$ cat config.mk
export PLATFORM = asap7
export DESIGN_NAME = sqrt_coeff_arbiter
export DESIGN_NICKNAME = d
export VERILOG_FILES = /design/src/rtl/awgn_pkg.sv /design/src/rtl/rr_arbiter.sv /design/src/rtl/sqrt_coeff_arbiter.sv
export SDC_FILE = /design/constraint.sdc
export NUM_CORES = 1
export LEC_CHECK = 0
export ABC_AREA = 1
export BUFFER_PORTS_ARGS = -buffer_cell BUFx2_ASAP7_75t_R
export CORE_MARGIN = 1.2
export CORE_UTILIZATION = 55
export CORNER = TC
export CTS_CLUSTER_SIZE = 8
export DETAILED_ROUTE_END_ITERATION = 10
export GPL_TIMING_DRIVEN = 0
export PLACE_DENSITY = 0.95
export SLEW_MARGIN = 25
export SYNTH_ARGS = -nofsm -noshare
export SYNTH_HDL_FRONTEND = slang
export SYNTH_SLANG_ARGS = --single-unit
export TNS_END_PERCENT = 10
$ cat constraint.sdc
# times in ps, capacitances in fF
create_clock -name clk -period 410 [get_ports clk]
set_clock_uncertainty 10 [all_clocks]
set_input_delay 41 -clock clk [delete_from_list [all_inputs] [get_ports clk]]
set_output_delay 41 -clock clk [all_outputs]
set_load 3 [all_outputs]
$ cat src/rtl/awgn_pkg.sv
// Shared constants and types for the AWGN generator blocks.
// Includes ROM geometry, channel-state encoding and the in-flight read tag.
package awgn_pkg;

    localparam int unsigned AWGN_ADDR_W = 6;
    localparam int unsigned AWGN_C0_W   = 20;
    localparam int unsigned AWGN_C1_W   = 12;

    // Tag id is sized for the largest supported channel count.
    localparam int unsigned MAX_REQ = 4;
    localparam int unsigned ID_W    = $clog2(MAX_REQ);

    typedef logic [1:0] ch_state_t;

    localparam ch_state_t StIdle = 2'd0;
    localparam ch_state_t StPend = 2'd1;
    localparam ch_state_t StFull = 2'd2;

    typedef struct packed {
        logic            vld;
        logic [ID_W-1:0] id;
    } tag_t;

endpackage

$ cat src/rtl/rr_arbiter.sv
// Round-robin arbiter: picks the first eligible index at or after ptr, wrapping.
// Produces a one-hot grant plus its binary index.
module rr_arbiter #(
    parameter int unsigned N = 2,
    localparam int unsigned IW = (N > 1) ? $clog2(N) : 1
) (
    input  logic [N-1:0]  eligible,
    input  logic [IW-1:0] ptr,
    output logic [N-1:0]  grant,
    output logic [IW-1:0] grant_idx,
    output logic          grant_vld
);

    int unsigned idx;

    always_comb begin
        grant     = '0;
        grant_idx = '0;
        grant_vld = 1'b0;
        idx       = 0;
        for (int unsigned k = 0; k < N; k++) begin
            idx = 32'(ptr) + k;
            if (idx >= N) begin
                idx = idx - N;
            end
            if (!grant_vld && eligible[idx]) begin
                grant_vld  = 1'b1;
                grant[idx] = 1'b1;
                grant_idx  = IW'(idx);
            end
        end
    end

endmodule

$ cat src/rtl/sqrt_coeff_arbiter.sv
// Shares the sqrt-coefficient ROM between NUM_REQ requesters: round-robin grant,
// two-stage tag pipeline matching ROM latency, one-entry response buffer per channel.
module sqrt_coeff_arbiter
    import awgn_pkg::*;
#(
    parameter int unsigned NUM_REQ = 2,
    parameter int unsigned ADDR_W  = AWGN_ADDR_W,
    parameter int unsigned C0_W    = AWGN_C0_W,
    parameter int unsigned C1_W    = AWGN_C1_W
) (
    input  logic                      clk,
    input  logic                      rst,
    input  logic [NUM_REQ-1:0]        req_valid,
    output logic [NUM_REQ-1:0]        req_ready,
    input  logic [NUM_REQ*ADDR_W-1:0] req_addr,
    output logic [ADDR_W-1:0]         rom_addr,
    input  logic [C0_W-1:0]           rom_c0,
    input  logic [C1_W-1:0]           rom_c1,
    output logic [NUM_REQ-1:0]        rsp_valid,
    input  logic [NUM_REQ-1:0]        rsp_ready,
    output logic [NUM_REQ*C0_W-1:0]   rsp_c0,
    output logic [NUM_REQ*C1_W-1:0]   rsp_c1,
    output logic                      busy
);

    localparam int unsigned IW = $clog2(NUM_REQ);

    logic [NUM_REQ-1:0] eligible;
    logic [NUM_REQ-1:0] grant;
    logic [NUM_REQ-1:0] ch_active;
    logic [IW-1:0]      grant_idx;
    logic               grant_vld;
    logic [IW-1:0]      rr_q;
    logic [ADDR_W-1:0]  rom_addr_q;
    logic [ADDR_W-1:0]  addr_arr [NUM_REQ];
    tag_t               s1_q;
    tag_t               s2_q;

    rr_arbiter #(
        .N (NUM_REQ)
    ) u_arb (
        .eligible  (eligible),
        .ptr       (rr_q),
        .grant     (grant),
        .grant_idx (grant_idx),
        .grant_vld (grant_vld)
    );

    assign req_ready = grant;
    assign rom_addr  = rom_addr_q;
    assign busy      = (|ch_active) | s1_q.vld | s2_q.vld;

    always_ff @(posedge clk) begin
        if (rst) begin
            rr_q       <= '0;
            rom_addr_q <= '0;
            s1_q       <= '0;
            s2_q       <= '0;
        end else begin
            if (grant_vld) begin
                rom_addr_q <= addr_arr[grant_idx];
                rr_q       <= (grant_idx == IW'(NUM_REQ - 1)) ? '0 : grant_idx + IW'(1);
            end
            s1_q.vld <= grant_vld;
            s1_q.id  <= ID_W'(grant_idx);
            // s2 lines up with the cycle in which the ROM output reflects s1's address.
            s2_q     <= s1_q;
        end
    end

    for (genvar i = 0; i < NUM_REQ; i++) begin : g_ch
        ch_state_t       state_q;
        ch_state_t       state_d;
        logic [C0_W-1:0] c0_q;
        logic [C1_W-1:0] c1_q;
        logic            cap;
        logic            pop;

        assign addr_arr[i] = req_addr[i*ADDR_W +: ADDR_W];
        assign cap         = s2_q.vld && (s2_q.id == ID_W'(i));
        assign pop         = (state_q == StFull) && rsp_ready[i];
        // Reset gating keeps req_ready low during the reset cycle itself.
        assign eligible[i] = req_valid[i] && (state_q == StIdle) && !rst;
        assign ch_active[i] = (state_q != StIdle);
        assign rsp_valid[i] = (state_q == StFull);
        assign rsp_c0[i*C0_W +: C0_W] = c0_q;
        assign rsp_c1[i*C1_W +: C1_W] = c1_q;

        always_comb begin
            state_d = state_q;
            case (state_q)
                StIdle:  if (grant[i]) state_d = StPend;
                StPend:  if (cap)      state_d = StFull;
                StFull:  if (pop)      state_d = StIdle;
                default:               state_d = StIdle;
            endcase
        end

        always_ff @(posedge clk) begin
            if (rst) begin
                state_q <= StIdle;
                c0_q    <= '0;
                c1_q    <= '0;
            end else begin
                state_q <= state_d;
                if (cap) begin
                    c0_q <= rom_c0;
                    c1_q <= rom_c1;
                end
            end
        end
    end

endmodule

## Word-level counts from Yosys, hierarchy flattened

Index checks and enable logic that the tools add are counted.

- Output and inout port bits: 75
- Word-level logic and storage cells: 88
- Register bits: 81
- Input bits: 50

- Eq/ne operators: 11
- Bitwise logic cells: 4
- Mux-type cells: 28
- Reduce and logical (&&, ||, !) cells: 21
- $add $sub $neg: 4
- Magnitude comparators: 7

Operators with widths:

| kind | count |
|---|---|
| 32-bit by 1-bit >= comparator with 1-bit output, second input constant | 2 |
| 32-bit by 2-bit < comparator with 1-bit output, second input constant | 2 |
| 32-bit 2-to-1 mux | 2 |
| 32-bit by 2-bit >= comparator with 1-bit output, second input constant | 1 |
| 32-bit by 2-bit subtractor with 32-bit output, second input constant | 1 |
| 6-bit 2-to-1 mux | 3 |
| 2-bit 2-to-1 mux | 8 |
| 2-bit one-hot mux with 3 select lines | 2 |
| 1-bit logical AND | 11 |
| 1-bit 2-to-1 mux | 11 |
| 2-bit != test, second input constant | 4 |
| 2-bit by 1-bit equality test with 1-bit output, second input constant | 3 |
| 2-bit zero test | 3 |
| 3-bit AND reduction | 2 |
| 2-bit equality test, second input constant | 2 |
| 2-bit by 1-bit != test with 1-bit output, second input constant | 2 |
| 2-bit nonzero test | 2 |
| 1-bit by 2-bit subtractor with 3-bit output, second input constant | 1 |
| 1-bit by 1-bit adder with 2-bit output, second input constant | 1 |
| 1-bit demux with 1-bit select | 2 |
| 1-bit by 2-bit >= comparator with 1-bit output, second input constant | 1 |
| 2-bit >= comparator, second input constant | 1 |
| 1-bit zero test | 2 |
| 1-bit inverter with 2-bit output | 1 |
| 4 further kinds | 5 |

## Depth between registers and ports, before layout

- Depth in word-level cells: 13
- Mapped depth: 6
- Mapped depth without buffers: 6

## Modules after synthesis

A second synthesis with hierarchy kept.

- Cell total of the unflattened synthesis: 410
- Area total of the unflattened synthesis: 50.768 um^2

Modules (own cells, without submodules):

| module | area an instance (um^2) | cells each | instances | sequential area each (um^2) |
|---|---|---|---|---|
| sqrt_coeff_arbiter | 50.141 | 403 | 1 | 23.036 |
| rr_arbiter | 0.627 | 7 | 1 | 0.000 |

## Least setup slack after synthesis

OpenSTA, ideal clock, no wires.

- Path kind: reg-to-output
- Start point: reg g_ch[1].state_q[1]
- End point: out req_ready[1]
- Setup slack: 159.6 ps
- Buffers on the path: 1
- Required time: 359.0 ps
- Stages on the path, launching flop included: 6
- Arrival: 199.4 ps
- Cells stage by stage: DFFHQNx1 NAND2x1 NOR2x2 OAI21x1 INVx4 BUFx2

- Word-level cells in the longest chain between the ends: 9
- Elaborated cells between the ends (all ways): 13
- Classes of those cells: mux (7); bitwise (1); reduce/logical (5)

RTL lines:

| what | line | RTL |
|---|---|---|
| from (decl) | sqrt_coeff_arbiter.sv:72 | `ch_state_t state_q;` |
| from (signal assigned) | sqrt_coeff_arbiter.sv:101 | `state_q <= StIdle;` |
| from (signal assigned) | sqrt_coeff_arbiter.sv:105 | `state_q <= state_d;` |
| 2-bit zero test * | sqrt_coeff_arbiter.sv:83 | `assign eligible[i] = req_valid[i] && (state_q == StIdle) && !rst;` |
| 1-bit logical AND * (2 in series) | sqrt_coeff_arbiter.sv:83 |  |
| 1-bit 2-to-1 mux (implied by the code) (2 in series) | rr_arbiter.sv:26 | `if (!grant_vld && eligible[idx]) begin` |
| 1-bit 2-to-1 mux | rr_arbiter.sv:26 |  |
| 1-bit zero test | rr_arbiter.sv:26 |  |
| 1-bit logical AND | rr_arbiter.sv:26 |  |
| 2-bit 2-to-1 mux * | rr_arbiter.sv:26 |  |
| to (decl) | sqrt_coeff_arbiter.sv:14 | `output logic [NUM_REQ-1:0] req_ready,` |

Every way passes the cells marked *; elsewhere a longest branch is shown, timed or not. The select of a mux whose other input is x is not followed.

## Final worst setup path

Same ends and word-level chain as after synthesis.

==> impl_metrics.yaml <==
placement:
  port-buffer-count: 124
  dp_hpwl_um: 844
  place_ws_ps: 125
  gp_congestion: 0.552
critical_path:
  cp-start-kind: "flip-flop"
  r2r-end: "rom_addr[4]$_SDFFE_PP0P_"
  worst_setup_path_end_kind: "output pin"
  rrSetupSlack_ps: 145
  r2r-start: "g_ch[1].state_q[1]$_SDFFE_PP0P_"
  startpoint: "g_ch[1].state_q[1]$_SDFFE_PP0P_"
  cp_data_required_time_ps: 359
  path_max_fanout: 9
  ff2ff_path_depth: 6
  cp.arrival_ps: 315
  crit_end: "req_ready[1]"
  critPathKind: "reg2out"
clocking:
  numCtsBuffers: 9
  path_clk_slew_ps: 44
  cts_sinks: 79
  cts-root-buf: "BUFx2"
  post_cts_resized: 0
  ctsLongestPathBuffers: 2
  clk_latency_ps: 66
  h-tree-depth: 3
  cts_tree: "built"
global_route:
  grt_max_degree: 15
  m4_usage_pct: 4.27
  grt_use_total_pct: 11.5
  busiest_layer: "M3"
  gr-usage-m2_pct: 22.8
  grt_pass1_vias: 4224
  grt_use_m3_pct: 25.4
  grt-ovfl-total: 0
  grt_pass1_wl_um: 2030
worst_hold_path:
  hold_path.startpoint: "req_addr[9]"
  min_path_type: "in2reg"
die:
  rows: 34
  ios: 125
  die-area_sq_um: 138
  initial_core_util_pct: 56.2
  die_x_um: 11.7
  die_y_um: 11.7
  core_area_sq_um: 85.3
synth:
  ys_async_sr_fraction_pct: 0
  synth_largest_area_cell: "DFFHQNx1"
  syn_nets: 426
  synth_common_cells: "OA21x2, INVx1, DFFHQNx1"
  synth.distinct_cells: 18
  syn_inst: 376
  synth_area_leaders: "DFFHQNx1, OA21x2, INVx1"
  seq_area_frac_synth_pct: 48.1
  syn_avg_cell_area_sq_um: 0.127
  yosysTopAreaCellShare_pct: 48.1
  synth_most_common_cell: "OA21x2"
  synth_seq_cells: 79
  synthesis.area_sq_um: 47.9
  yosys_warnings: 1
  synth_flop_cell: "DFFHQNx1"
sta:
  fin_tns_setup_ps: 0
  max_slew.worst_pin.slew_ps: 95.7
  drv_slew: 0
  max_freq_mhz: 2730
  fin_crit_sh_pct: 89.3
  hold_viol: 0
  min_period_ps: 366
  grt_setup_unrepaired: "no"
  timing.hold.ws_ps: 5.79
  setup_slack_ps: 43.8
  setup_viol: 0
  slew_headroom_pct: 70.1
cells_and_area:
  area_growth_pct: 42.6
  final_nets: 658
  antennaDiodeCount: 0
  drive_gt1_share_pct: 64.4
route:
  routed_wl_um: 1310
  drtIter0Drc: 72
  firstDrtPassIters: 4
  num_vias: 4318
  ant_nets: 0
  wl_per_cell_um: 1.92
  viasPerCell: 6.34
  drc: 0
power_and_ir_drop:
  power.leakage_nw: 67.9
  pwr-share-seq_pct: 46.5
  p_int_uw: 387
  switchingPower_uw: 150
  combPwrFrac_pct: 21.0
  pwr-share-clk_pct: 32.6
  p_per_area_nw_per_um2: 7870
  swShare_pct: 28.0
  peakVddDrop_mv: 3.03
job:
  maxCapViolations: 0
run_status:
  status: "completed"
==> timing repair <==
item / 4_1_cts / 5_1_grt
endpoints found under the hold margin: 73 / 10
setup buffers: 0 / 0
hold buffers: 89 / 8
==> worst max-delay path, cell delays in order (launching register included) <==
cell,delay [ps]
DFFHQNx1,80
NAND2x1,25
NOR2x2,34
OAI21x1,50
INVx4,15
BUFx2,20
BUFx2,22
==> state kept, by name (all words and copies together), names as in the netlist <==
register,cells
g_ch.c0_q,40
s2_q,2
s1_q,2
g_ch.state_q,4
rom_addr,6
rr_q,1
g_ch.c1_q,24
==> kinds of logic after synthesis <==
family / after synthesis / synth area share (%)
compound gates: 152 / 33.0
buf+inv: 107 / 11.2
flops: 79 / 48.1
simple gates: 38 / 7.67
==> final cells by class <==
type                    count  area [sq um]
repair buffers            221          16.1
flip-flops and latches     79          23.0
well taps                  68          1.98
plain buffers              21          1.53
multi-input cells         190          19.5
clock buffers              13          1.81
clock inverters             3         0.510
inverters                  86          3.83
fillers                   343          17.0
==> power by group through the flow <==
stage                     combinational [mW]  clock [mW]  sequential (mW)
final                                  0.113       0.175            0.250
after global routing                   0.117       0.181            0.251
after CTS                              0.110       0.173            0.250
after detailed placement              0.0937           0            0.260
after global placement                0.0924           0            0.260
after floorplan                       0.0640           0            0.260
==> placed cells by master (no fill, tap or decap), types with 2 or more instances in the layout <==
master,n
OA21x2,129
OAI21x1,12
INVx3,2
DFFHQNx1,79
AND2x2,3
NAND2x2,2
OR3x1,6
NAND2x1,9
INVx1,84
BUFx2,252
NOR2x1,13
BUFx24,2
NAND3x1,2
AOI21x1,10
==> metal layers <==
layer	up-vias	wire length (um)	share of wire [%]
M6	0	0	0
M2	2240	439	34
M3	351	653	50
M5	0	56	4.3
M4	75	160	12
M7	-	0	0
M1	1652	-	-
==> metrics by stage <==
step / std cells / utilization, % / power, mW / cell area, sq um
global route: 681 / 80.1 / 0.549 / 68.3
global placement: 568 / 69.1 / 0.352 / 58.9
CTS: 673 / 79.4 / 0.532 / 67.7
floorplan: 376 / - / 0.324 / 47.9
finish: 681 / 80.1 / 0.537 / 68.3
detailed placement: 568 / 69.1 / 0.354 / 58.9
==> how the worst min path moves through the flow <==
stage | endpoint | cells past startpoint
3_3_place_gp | s2_q[0]$_SDFF_PP0_ | 1
5_1_grt | rom_addr[3]$_SDFFE_PP0P_ | 4
2_1_floorplan | rom_addr[0]$_SDFFE_PP0P_ | 2
4_1_cts | g_ch[1].c1_q[3]$_SDFFE_PP0P_ | 3
6_report | rom_addr[3]$_SDFFE_PP0P_ | 4
3_5_place_dp | s2_q[0]$_SDFF_PP0_ | 1
Power figures use the tool's default switching activity.
